## config.mk

```make
export PLATFORM = ihp-sg13g2
export DESIGN_NAME = branch_resolve_queue
export DESIGN_NICKNAME = d
export VERILOG_FILES = /design/src/rtl/branch_resolve_queue.sv
export SDC_FILE = /design/constraint.sdc
export NUM_CORES = 1
export LEC_CHECK = 0
export BUFFER_PORTS_ARGS = -buffer_cell sg13g2_buf_1
export CORE_MARGIN = 30
export CORE_UTILIZATION = 59
export CTS_CLUSTER_DIAMETER = 60
export DETAILED_ROUTE_END_ITERATION = 12
export PLACE_DENSITY = 0.82
export SYNTH_ARGS = -nofsm -noshare
export SYNTH_HDL_FRONTEND = slang
export SYNTH_SLANG_ARGS = --single-unit
```

## constraint.sdc

```tcl
create_clock -name clk -period 6.3 [get_ports clk]
set_input_delay 0.945 -clock clk [delete_from_list [all_inputs] [get_ports clk]]
set_output_delay 0.945 -clock clk [all_outputs]
set_load 0.02 [all_outputs]
```

## src/rtl/branch_resolve_queue.sv

```systemverilog
// -----------------------------------------------------------------------------
// branch_resolve_queue
//
// Tracks in-flight predicted branches between the IF-stage gshare predictor and
// the EX stage. IF pushes one prediction record per branch. The records are
// resolved strictly in program order. Each accepted resolve produces a
// registered PHT/GHR training pulse. A misprediction also produces a registered
// fetch redirect and kills every younger record still in the queue.
//
// Optional feature macro: BRQ_PERF_EN adds two saturating performance counters
// (perf_branches, perf_mispredicts).
//
// Ports
//   clk, rst_n        rising-edge clock, synchronous active-low reset
//   if_push_valid     IF offers a prediction record
//   if_push_ready     queue not full
//   if_pc             branch PC
//   if_pred_taken     predicted direction
//   if_pht_idx        PHT index used for the prediction
//   if_pred_target    predicted target (only meaningful when predicted taken)
//   ex_resolve_valid  EX resolves the oldest in-flight branch
//   ex_taken          actual direction
//   ex_target         actual taken target
//   ext_flush         trap/exception kill of all in-flight records
//   ex_update_en      training strobe (1-cycle pulse)
//   ex_actual_taken   training direction
//   pht_idx_ex        training PHT index
//   redirect_valid    fetch redirect strobe (1-cycle pulse)
//   redirect_pc       corrected fetch PC
//   resolve_err       sticky: resolve arrived while the queue was empty
//   count             current occupancy
//   perf_branches     (BRQ_PERF_EN) accepted resolves, saturating
//   perf_mispredicts  (BRQ_PERF_EN) mispredicts, saturating
// -----------------------------------------------------------------------------
module branch_resolve_queue #(
   parameter int DEPTH    = 4,
   parameter int PHT_BITS = 5
) (
   input  logic                      clk,
   input  logic                      rst_n,
   input  logic                      if_push_valid,
   output logic                      if_push_ready,
   input  logic [31:0]               if_pc,
   input  logic                      if_pred_taken,
   input  logic [PHT_BITS-1:0]       if_pht_idx,
   input  logic [31:0]               if_pred_target,
   input  logic                      ex_resolve_valid,
   input  logic                      ex_taken,
   input  logic [31:0]               ex_target,
   input  logic                      ext_flush,
   output logic                      ex_update_en,
   output logic                      ex_actual_taken,
   output logic [PHT_BITS-1:0]       pht_idx_ex,
   output logic                      redirect_valid,
   output logic [31:0]               redirect_pc,
   output logic                      resolve_err,
   output logic [$clog2(DEPTH):0]    count
`ifdef BRQ_PERF_EN
   ,
   output logic [31:0]               perf_branches,
   output logic [31:0]               perf_mispredicts
`endif
);

   localparam int AW = $clog2(DEPTH);
   localparam int PW = AW + 1;
   localparam logic [PW-1:0] PTR_ONE = PW'(1);

   // Record storage; contents are don't-care until written, so no reset.
   logic [31:0]          pc_mem   [DEPTH];
   logic                 taken_mem[DEPTH];
   logic [PHT_BITS-1:0]  idx_mem  [DEPTH];
   logic [31:0]          tgt_mem  [DEPTH];

   logic [PW-1:0] wr_ptr, rd_ptr, wr_nxt, rd_nxt;
   logic          full, empty;
   logic          res_acc, mispred, pop_ok, push_acc;
   logic [31:0]   head_pc, head_tgt, correct_pc;
   logic          head_taken;
   logic [PHT_BITS-1:0] head_idx;

   logic                upd_vld_p1, taken_p1, redir_vld_p1, err_p1;
   logic [PHT_BITS-1:0] idx_p1;
   logic [31:0]         redir_pc_p1;

   assign full  = (wr_ptr[AW-1:0] == rd_ptr[AW-1:0]) && (wr_ptr[AW] != rd_ptr[AW]);
   assign empty = (wr_ptr == rd_ptr);
   assign count = wr_ptr - rd_ptr;
   assign if_push_ready = !full;

   assign head_pc    = pc_mem[rd_ptr[AW-1:0]];
   assign head_taken = taken_mem[rd_ptr[AW-1:0]];
   assign head_idx   = idx_mem[rd_ptr[AW-1:0]];
   assign head_tgt   = tgt_mem[rd_ptr[AW-1:0]];

   // Flush outranks resolve; a resolve on an empty queue is not accepted.
   assign res_acc = ex_resolve_valid && !empty && !ext_flush;
   // The predicted target only matters for branches that were actually taken.
   assign mispred = res_acc &&
                    ((head_taken != ex_taken) || (ex_taken && (head_tgt != ex_target)));
   assign pop_ok  = res_acc && !mispred;
   assign correct_pc = ex_taken ? ex_target : head_pc + 32'd4;

   // A correct pop frees the slot in the same cycle, so a push is taken even
   // when full; ready deliberately ignores this to stay free of the EX path.
   // Pushes during a mispredict or flush are wrong-path and are dropped.
   assign push_acc = if_push_valid && !ext_flush && !mispred && (!full || pop_ok);

   always_comb begin
      rd_nxt = rd_ptr;
      wr_nxt = wr_ptr;
      if (ext_flush) begin
         wr_nxt = rd_ptr;
      end else if (mispred) begin
         rd_nxt = rd_ptr + PTR_ONE;
         wr_nxt = rd_ptr + PTR_ONE;
      end else begin
         if (res_acc)  rd_nxt = rd_ptr + PTR_ONE;
         if (push_acc) wr_nxt = wr_ptr + PTR_ONE;
      end
   end

   always_ff @(posedge clk) begin
      if (push_acc) begin
         pc_mem[wr_ptr[AW-1:0]]    <= if_pc;
         taken_mem[wr_ptr[AW-1:0]] <= if_pred_taken;
         idx_mem[wr_ptr[AW-1:0]]   <= if_pht_idx;
         tgt_mem[wr_ptr[AW-1:0]]   <= if_pred_target;
      end
   end

   // ---- stage p1: registered training / redirect outputs ----
   always_ff @(posedge clk) begin
      if (!rst_n) begin
         wr_ptr       <= '0;
         rd_ptr       <= '0;
         upd_vld_p1   <= 1'b0;
         taken_p1     <= 1'b0;
         idx_p1       <= '0;
         redir_vld_p1 <= 1'b0;
         redir_pc_p1  <= '0;
         err_p1       <= 1'b0;
      end else begin
         wr_ptr       <= wr_nxt;
         rd_ptr       <= rd_nxt;
         upd_vld_p1   <= res_acc;
         taken_p1     <= res_acc & ex_taken;
         idx_p1       <= res_acc ? head_idx : '0;
         redir_vld_p1 <= mispred;
         redir_pc_p1  <= mispred ? correct_pc : '0;
         if (ex_resolve_valid && empty && !ext_flush)
            err_p1 <= 1'b1;
      end
   end

   assign ex_update_en    = upd_vld_p1;
   assign ex_actual_taken = taken_p1;
   assign pht_idx_ex      = idx_p1;
   assign redirect_valid  = redir_vld_p1;
   assign redirect_pc     = redir_pc_p1;
   assign resolve_err     = err_p1;

`ifdef BRQ_PERF_EN
   function automatic logic [31:0] sat_inc(input logic [31:0] v, input logic en);
      return (en && (v != 32'hFFFF_FFFF)) ? v + 32'd1 : v;
   endfunction

   always_ff @(posedge clk) begin
      if (!rst_n) begin
         perf_branches    <= '0;
         perf_mispredicts <= '0;
      end else begin
         perf_branches    <= sat_inc(perf_branches, res_acc);
         perf_mispredicts <= sat_inc(perf_mispredicts, mispred);
      end
   end
`endif

endmodule

```

==> metrics, run 1 <==
status finished clean; Core Footprint 0.04883 mm²; critical path capture point type flop; Final #Nets between 1.5k and 2k; total negative slack 0 ns; RSZ-0062 raised after global routing false; H-Tree Depth 3; ratio of cells with drive above 1 in the final layout 0.05035; fill count 2046; drt first pass iters 5; class of the worst hold path reg -> reg; port bufs 152; Netlist Area Pre-Place between 0.02 and 0.03 mm²; row count 58; Final Cycle Share 0.6551; max cap viols 0; Worst-Margin Slew 0.4300 ns; Relative slew margins 0.8285; crit start category flop; top_reg_cell synth dfrbpq_1; crit path time final 4.127 ns; post-DP HPWL 45440 µm; clock tree buffer depth 3; GR Util All Layers 0.09208; total CTS buffers 53; Diodes inserted 0; Synth Instances ~1.1k; clk sink count 329; TritonCTS clock tree done; # hold bufs at CTS 0; CTS clk-pin slew, worst paths 0.03 ns; via count 10.13k; antenna violations before repair 0; post-route ant nets 0; post-CTS setup buffers 0; post-layout util 0.6999; max-fanout violation count 0; vias in the first global route 10.82k; clock root buffer master buf_8; post-synth cell types 44; largest net degree at the start of global routing 9; Die X 283.0 µm; Initial DRC Count 466; Initial Utilization 0.6008; GP Congestion 0.5153; drt drc 0; max-slew violations 0; sequential area share after synthesis 0.5494; Worst Slack Setup Final about 2.2 ns; first-pass GRT wire length 84850 µm; Critical Path RT between 6 and 7 ns; Worst Path Arrival around 4.3 ns; io pins approximately 150; critical path class reg -> reg; total power draw 6.389 mW; Cell Chain, Critical Path buf_1, buf_1, buf_1, buf_1, mux2_1, mux2_1, a221oi_1, and4_1, nand4_1, nor4_2, nor2_2, nor4_2, buf_1, buf_1, buf_1, mux2_1; Seq cells post-synth 329; DIE HEIGHT between 200 and 300 µm; Lkg Pwr 1158 nW; VDD IR max between 2000 and 2500 µV; Worst path max stage delay around 0.4 ns; Layout area overhead 16.49%; Syn Area/Cell 25.60 µm²; Vias/cell 5.932; most used cell, CP buf_1; CTS-repair resized insts 0; Non-Filler Instances 1708; setup violators final 0; clock latency on the worst-skew pair between 0.3 and 0.4 ns; routed wire length 56910 µm; total gr overflow 0; pre-CTS setup slack 2.272 ns; power per cell area 186.9 mW/mm²; Tapcells 0; dpl cells approximately 1.6k; fmax 242.3 MHz; synth warn 1; Die ar. 0.08009 mm²; crit-path max FO 8; Hold Fails Final Rpt 0; drt wl/cell 33.32 µm; FF-to-FF setup slack about 2.2 ns; Setup Skew roughly 0.012 ns; Crit-path slowest cell nor4_2
## layer usage
layer	part of all wire	global-route usage	vias to the layer above	wire length, µm
Metal1	-	-	5213	-
Metal2	0.55	0.2364	4694	31570
Metal3	0.42	0.1398	223	23960
Metal4	0.024	0.002230	2	1370
Metal5	0.00014	0	-	8
## area by class of cell
class	instances	area, µm²	area share
inverter	32	177.8	0.005203
timing repair buffer	240	1742	0.05097
sequential	329	16120	0.4716
clock inverter	8	56.25	0.001646
multi-input combinational	711	11240	0.3288
clock buffer	59	2459	0.07194
tie	329	2388	0.06987
## placed cells by master, fill, tap and decap left out, types with 3 or more instances in the layout
cell type	instances
a221oi_1	9
nand4_1	9
o21ai_1	21
mux2_2	4
a21oi_1	27
and2_1	14
nor4_2	4
tiehi	329
nor3_1	18
inv_2	6
a22oi_1	8
nor2_2	3
xor2_1	23
nand2b_1	6
nand3b_1	4
nor2_1	77
or2_1	3
buf_1	240
xnor2_1	34
nor2b_1	11
or4_1	3
buf_8	10
nor4_1	3
inv_1	33
buf_16	49
nand3_1	18
dfrbpq_1	329
mux2_1	316
mux4_1	52
nand2_1	28
## metrics by stage
step | hold WS (ns) | cell area [µm²]
2_1_floorplan | 0.2968 | 31720
3_3_place_gp | 0.2780 | 31660
3_5_place_dp | 0.2815 | 31660
4_1_cts | 0.2883 | 34180
5_1_grt | 0.3093 | 34180
6_report | 0.2837 | 34180
## sequential cells by signal, indices dropped and copies added, names as in the netlist, 3 cells and up, named ones only
register and flops:
idx_mem 20, pc_mem 128, pht_idx_ex 5, rd_ptr 3
redirect_pc 32, taken_mem 4, tgt_mem 128, wr_ptr 3
## cells by family (layout without fill, tap and decap cells)
| kind of cell | count (synthesis) | count (layout) | synth area share |
|---|---|---|---|
| other | 1 | 329 | 0.0002474 |
| DFF | 329 | 329 | 0.5494 |
| xor gates and xnor gates | 57 | 57 | 0.02820 |
| buffers and inverters | 105 | 339 | 0.06741 |
| and+or+nand+nor | 214 | 214 | 0.06549 |
| AOI/OAI and AO/OA | 68 | 68 | 0.02361 |
| muxes | 372 | 372 | 0.2657 |
## synth_stat cells (all sizes together) (18+ instances only)
library cell  number  area share
a21oi             28      0.0088
o21ai             21      0.0065
buf               73       0.061
nor3              20      0.0067
xnor2             34       0.017
nor2              80       0.020
inv               32      0.0061
mux4              52       0.068
mux2             320        0.20
dfrbpq           329        0.55
nand3             18      0.0056
nand2             29      0.0073
xor2              23       0.011
## power by group
group	internal, mW	total, mW	switching [mW]
clock network	1.25	1.87	0.628
logic	0.475	0.824	0.349
registers	3.50	3.69	0.189
total	5.22	6.39	1.17
## worst paths after layout
path              cells past startpoint        start      endpoint
hold / removal                        2  resolve_err   resolve_err
hold reg to reg                       2  resolve_err   resolve_err
setup reg to reg                     16         flop  pc_mem[2][6]
setup / recovery                     16         flop  pc_mem[2][6]
## critical path, delay by kind of cell (launching register included)
family / cells / cell delay (ns)
multiplexers: 3 / 0.56
AO/OA/AOI/OAI: 1 / 0.18
flip-flops: 1 / 0.30
AND/OR/NAND/NOR: 5 / 1.23
buffers and inverters: 7 / 1.71
Power figures use the tool's default switching activity.
==> run 2, diff against run 1 <==
ABC_AREA = 1   (was default)
clock period = 4.1 ns   (was 6.3 ns; I/O delays follow)
==> metrics, run 2 <==
status finished clean; switching share of power 0.2288 (+0.04621); commonest cells in the netlist 450 x nand2_1, 386 x o21ai_1, 329 x dfrbpq_1, 173 x inv_1, 157 x a21oi_1; dpl cells 2356 (+44%); post-layout util 0.7243 (+0.02442); internal power 8.642 mW (+66%); first-pass GRT wire length 93410 µm (+10%); top area cells in the synthesized netlist dfrbpq_1 57%, o21ai_1 12%, nand2_1 11%; sequential area share after synthesis 0.5656 (+0.01623); Clock power frac 0.258 (-0.035); GP Congestion 0.5478 (+6.3%); drt drc 0 (unchanged); RSZ-0062 raised after global routing false; CTS-repair resized insts 0 (unchanged); port bufs 152 (unchanged); Relative slew margins 0.8228 (-0.005724); total negative slack 0 ns (unchanged); DP Area 0.03228 mm² (+2.0%); Worst Path Arrival 3.98 ns (-0.35 ns); clock tree buffer depth 3 (unchanged); largest net degree at the start of global routing 9 (unchanged); DR WL Metal3 25190 µm (+5.1%); net load switching power 2.564 mW (+120%); commonest non-fill, non-tap cells in the layout 450 x nand2_1, 386 x o21ai_1, 329 x dfrbpq_1, 329 x tiehi, 312 x buf_1; Die X 279.8 µm (-1.1%); ratio of cells with drive above 1 in the final layout 0.03833 (-0.01202); via count 13.99k (+38%); Worst-Margin Slew 0.4443 ns (+0.01435 ns); routed wire length 61570 µm (+8.2%); Initial Utilization 0.5925 (-0.008302); Vias/cell 5.766 (-2.8%); crit path time final 3.808 ns (-0.3189 ns); DR top layer Metal5; Netlist Area Pre-Place 0.02850 mm² (-2.9%); setup violators final 0 (unchanged); largest area contributor in the netlist dfrbpq_1; Critical Path RT 4.27 ns (-2.23 ns); clk sink count 329 (unchanged); Setup Skew 0.009038 ns (-0.002854 ns); Final #Nets 2521 (+40%); drt first pass iters 4 (-1); Diodes inserted 0 (unchanged); clock latency on the worst-skew pair 0.32 ns (about the same); Seq cells post-synth 329 (unchanged); Syn Area/Cell 15.61 µm² (-39%); power per cell area 321.7 mW/mm² (+72%); total gr overflow 0 (unchanged); drt wl/cell 25.38 µm (-24%); crit start category flop; max-slew violations 0 (unchanged); DIE HEIGHT 279.8 µm (-1.1%); most common cell in the netlist nand2_1; max cap viols 0 (unchanged); clock root buffer master buf_8; row count 58 (unchanged); Final Cycle Share 0.9289 (+0.2738); share of the synthesized area in the top cell type 0.5656 (+0.01623); post-DP HPWL 48820 µm (+7.4%); vias in the first global route 13.57k (+25%); Synth Instances 1826 (+59%); Layout area overhead 22.24%; H-Tree Depth 3 (unchanged); fmax 262.6 MHz (+8.4%); Core Footprint 0.04809 mm² (-1.5%); critical path class reg -> reg; post-synth cell types 29 (-34%); Tapcells 0 (unchanged); TritonCTS clock tree done; Flop pwr share 0.573 (-0.005); Lkg Pwr 1042 nW (-10%); Hold Fails Final Rpt 0 (unchanged); total CTS buffers 53 (unchanged); combinational share of power 0.169 (+0.040); antenna violations before repair 0 (unchanged); Metal2 Wirelength 32620 µm (+3.3%); class of the worst hold path reg -> reg; max-fanout violation count 0 (unchanged); CTS clk-pin slew, worst paths 0.03 ns (about the same); Post-Layout Inst Area 0.03483 mm² (+1.9%); Initial DRC Count 911 (+95%); Non-Filler Instances 2426 (+42%); top_reg_cell synth dfrbpq_1; Metal4 wire length 3737 µm (+170%); total power draw 11.21 mW (+75%); io pins 153 (unchanged); Die ar. 0.07827 mm² (-2.3%); VDD IR max 7312 µV (+240%); crit-path max FO 8 (unchanged); critical path capture point type flop; post-route ant nets 0 (unchanged); GR Util All Layers 0.1019 (+0.009871); most common cell after layout, fill and taps aside nand2_1; synth warn 1 (unchanged)
[run 2: cell types whose count changed after synthesis, sizes merged, moves of 9 or more]
cell,change
a21oi,+129
mux4,-52
nand2b,+9
nor3,-9
a21o,+10
nand3,+25
o21ai,+365
mux2,-320
nor2,-50
a221oi,-9
buf,+50
nand2,+424
xor2,-13
inv,+143
[run 2: worst paths after layout]
path,start,end,slack [ns],cells past startpoint
max,flop,pc_mem[0][22],0.29,21
min,tgt_mem[0][23],tgt_mem[0][23],0.28,2
max reg2reg,flop,pc_mem[0][22],0.29,21
min reg2reg,tgt_mem[0][23],tgt_mem[0][23],0.28,2
[run 2: power by group through the flow]
| stage | logic, mW | clock network [mW] | registers [mW] |
|---|---|---|---|
| finish | 1.89 | 2.90 | 6.42 |
| global route | 2.12 | 3.02 | 6.50 |
| CTS | 1.86 | 2.91 | 6.42 |
| detailed placement | 1.84 | 0 | 6.45 |
| global placement | 1.74 | 0 | 6.41 |
| floorplan | 1.35 | 0 | 6.31 |
[run 2: metrics by stage]
step / hold WS [ns] / worst slack, ns
final: 0.2850 / 0.2915
after global routing: 0.3017 / 0.008495
after CTS: 0.2886 / 0.1704
after detailed placement: 0.2798 / 0.2502
after global placement: 0.2757 / 0.4020
after floorplan: 0.2657 / 1.360
[run 2: logic make-up (layout without fill, tap and decap cells)]
logic type / Yosys count / after routing / share of synthesized area
AOI/OAI and AO/OA: 570 / 570 / 0.1839
and+or+nand+nor: 587 / 587 / 0.1598
other: 1 / 329 / 0.0002547
buffers and inverters: 298 / 570 / 0.06953
DFF: 329 / 329 / 0.5656
xor gates and xnor gates: 41 / 41 / 0.02088
[run 2: repair_timing]
action | in CTS | in global routing
setup buffers | 0 | 2
endpoints found under the setup margin | 0 | 44
hold buffers | 0 | 0
[run 2: critical path: stages (launching register included)]
cell,delay (ns)
dfrbpq_1,0.26
buf_1,0.24
buf_1,0.21
buf_1,0.17
buf_1,0.20
buf_1,0.19
a21o_1,0.15
a21oi_1,0.04
a21o_1,0.15
and2_1,0.08
nor3_1,0.09
nand4_1,0.11
nor3_1,0.11
nand4_1,0.20
nand2_1,0.21
nand3_1,0.11
a21oi_1,0.13
and2_1,0.15
nand2_1,0.38
buf_4,0.21
buf_1,0.16
o21ai_1,0.13
[run 2: layout make-up]
cell class / count / area [µm²]
Timing Repair Buffer: 327 / 2442
Clock buffer: 60 / 2482
Sequential cell: 329 / 16120
Fill cell: 2165 / 13260
Clock inverter: 8 / 50.80
Tie cell: 329 / 2388
Inverter: 175 / 963.4
Multi-Input combinational cell: 1198 / 10390
[run 2: routing by layer]
layer	vias to the layer above	global-route usage
Metal1	7097	-
Metal2	6356	0.2644
Metal3	534	0.1514
Metal4	2	0.004203
Metal5	-	0
==> run 3, diff against run 2 <==
BUFFER_PORTS_ARGS = -buffer_cell sg13g2_buf_2   (was -buffer_cell sg13g2_buf_1)
CELL_PAD_IN_SITES_DETAIL_PLACEMENT = 1   (was default)
CELL_PAD_IN_SITES_GLOBAL_PLACEMENT = 1   (was default)
CORE_UTILIZATION = 47   (was 59)
PLACE_DENSITY = default   (was 0.82)
PLACE_DENSITY_LB_ADDON = 0.1   (was default)
==> metrics, run 3 (synthesis gave the netlist of run 2 again) <==
commonest non-fill, non-tap cells in the layout 447 x nand2_1, 386 x o21ai_1, 329 x dfrbpq_1, 329 x tiehi, 181 x inv_1; Diodes inserted 0 (unchanged); first-pass GRT wire length 104200 µm (+12%); Worst Path Arrival 3.90 ns (-0.08 ns); Crit-path slowest cell nand4_1; total CTS buffers 55 (+3.8%); Tapcells 0 (unchanged); Metal4 GRT Util 0.003514 (-0.0006886); Worst Slack Setup Final 0.3846 ns (+0.09302 ns); clk sink count 329 (unchanged); vias in the first global route 14.45k (+6.5%); crit path time final 3.715 ns (-0.09302 ns); CTS clk-pin slew, worst paths 0.03 ns (about the same); DIE HEIGHT 306.2 µm (+9.5%); port bufs 152 (unchanged); dpl cells 2365 (+0.38%); Die X 306.2 µm (+9.5%); Critical Path Stages 21 (unchanged); Non-Filler Instances 2441 (+0.62%); H-Tree Depth 3 (unchanged); routed wire length 69580 µm (+13%); crit start category flop; status finished clean; Top Usage Layer GRT Metal2; antenna violations before repair 0 (unchanged); worst r2r path cells 21 (unchanged); Core Footprint 0.06038 mm² (+26%); GP Congestion 0.5472 (-0.11%); # hold bufs at CTS 0 (unchanged); total negative slack 0 ns (unchanged); drt drc 0 (unchanged); max-slew violations 0 (unchanged); Vias/cell 5.580 (-3.2%); Final #Nets 2531 (+0.40%); Cell Chain, Critical Path buf_2, buf_1, buf_1, buf_1, a21oi_1, o21ai_1, nand2_1, xor2_1, nand4_1, nor3_1, nand4_1, nand2_2, nand3_1, a21oi_1, and2_1, nand3b_1, buf_2, buf_1, buf_1, nand2_1, o21ai_1; via count 13.62k (-2.6%); GR Util All Layers 0.09567 (-0.006274); Initial DRC Count 672 (-26%); hold depth 2 (unchanged); io pins 153 (unchanged); combinational share of power 0.171 (+0.002); power per cell area 321.7 mW/mm² (about the same); Crit path buffers/inverters 7 (unchanged); global-route Metal2 utilization 0.2350 (-0.02939); Metal3 usage 0.1524 (+0.001052); crit-path leading delay family simple AND/OR/NAND/NOR gates; row count 65 (+12%); Critical Path RT 4.29 ns (+0.02 ns); max cap viols 0 (unchanged); fmax 269.1 MHz (+2.5%); max-fanout violation count 0 (unchanged); largest net degree at the start of global routing 9 (unchanged); pre-CTS setup slack 0.1397 ns (-0.1104 ns); clock latency on the worst-skew pair 0.32 ns (about the same); internal power 8.669 mW (+0.31%); clock tree buffer depth 3 (unchanged); RSZ-0062 raised after global routing false; worst hold start tgt_mem[2][24]; Final Cycle Share 0.9062 (-0.02269); ratio of cells with drive above 1 in the final layout 0.1041 (+0.06572); Flop pwr share 0.568 (-0.005); critical path capture point type flop; Worst-Margin Slew 0.3103 ns (-0.1340 ns); VDD IR max 6500 µV (-11%); total gr overflow 0 (unchanged); clock root buffer master buf_8; Hold Fails Final Rpt 0 (unchanged); Lkg Pwr 1518 nW (+46%); Layout area overhead 23.67%; drt first pass iters 4 (unchanged); setup violators final 0 (unchanged); switching share of power 0.2352 (+0.006438); critical path class reg -> reg; Clock power frac 0.260 (+0.002); drt wl/cell 28.50 µm (+12%); class of the worst hold path reg -> reg; Relative slew margins 0.8762 (+0.05344); crit-path max FO 8 (unchanged); Initial Utilization 0.4719 (-0.1206); most used cell, CP buf_1; Die ar. 0.09378 mm² (+20%); net load switching power 2.667 mW (+4.0%); post-layout util 0.5836 (-0.1407); Worst path max stage delay 0.31 ns (-0.07 ns); post-DP HPWL 55670 µm (+14%); final hold slack 0.2869 ns (+0.001973 ns); post-route ant nets 0 (unchanged); Setup Skew 0.01030 ns (+0.001261 ns); TritonCTS clock tree done; most common cell after layout, fill and taps aside nand2_1
[run 3: cell count changes in the layout (fill, tap and decap cells not counted)]
cell,delta
nand2_2,+3
inv_4,+3
buf_4,+3
buf_2,+153
nand2_1,-3
buf_8,-1
buf_1,-147
inv_1,+4
[run 3: routing by layer]
metal   up-vias  wire (µm)
Metal5        -         45
Metal4        4       2046
Metal3      209      30540
Metal2     6279      36950
Metal1     7129          -
[run 3: tightest hold or removal path, cell delays in order (launching register included)]
cell and delay (ns):
dfrbpq_1 0.17, nand2_1 0.04, o21ai_1 0.04
[run 3: stage by stage]
| stage | instance area, µm² | total power [mW] |
|---|---|---|
| after global placement | 32620 | 8.259 |
| final | 35240 | 11.34 |
| after detailed placement | 32620 | 8.387 |
| after CTS | 35210 | 11.36 |
| after floorplan | 30880 | 7.660 |
| after global routing | 35240 | 11.82 |
[run 3: timing repair]
item | in CTS | in global routing
endpoints found under the setup margin | 0 | 215
gates resized for setup | 0 | 5
hold endpoints to repair | 0 | 0
setup buffers | 0 | 1
[run 3: area by class of cell]
cell class                 instances  area (µm²)
clock buffer                      60        2482
clock inverter                    15       105.2
fill                            4120       25140
inverter                         175       963.4
multi-input combinational       1198       10400
sequential                       329       16120
tie                              329        2388
timing repair buffer             335        2783
[run 3: final timing paths]
check,to,slack (ns)
worst max-delay path,tgt_mem[1][3],0.38
worst min-delay path,tgt_mem[2][24],0.29
worst max register to register,tgt_mem[1][3],0.38
worst min register to register,tgt_mem[2][24],0.29
[run 3: power groups by stage]
stage / Sequential, mW / Clock, mW / Combinational, mW
2_1_floorplan: 6.31 / 0 / 1.35
3_3_place_gp: 6.45 / 0 / 1.81
3_5_place_dp: 6.48 / 0 / 1.91
4_1_cts: 6.45 / 2.97 / 1.94
5_1_grt: 6.53 / 3.08 / 2.20
6_report: 6.44 / 2.95 / 1.94
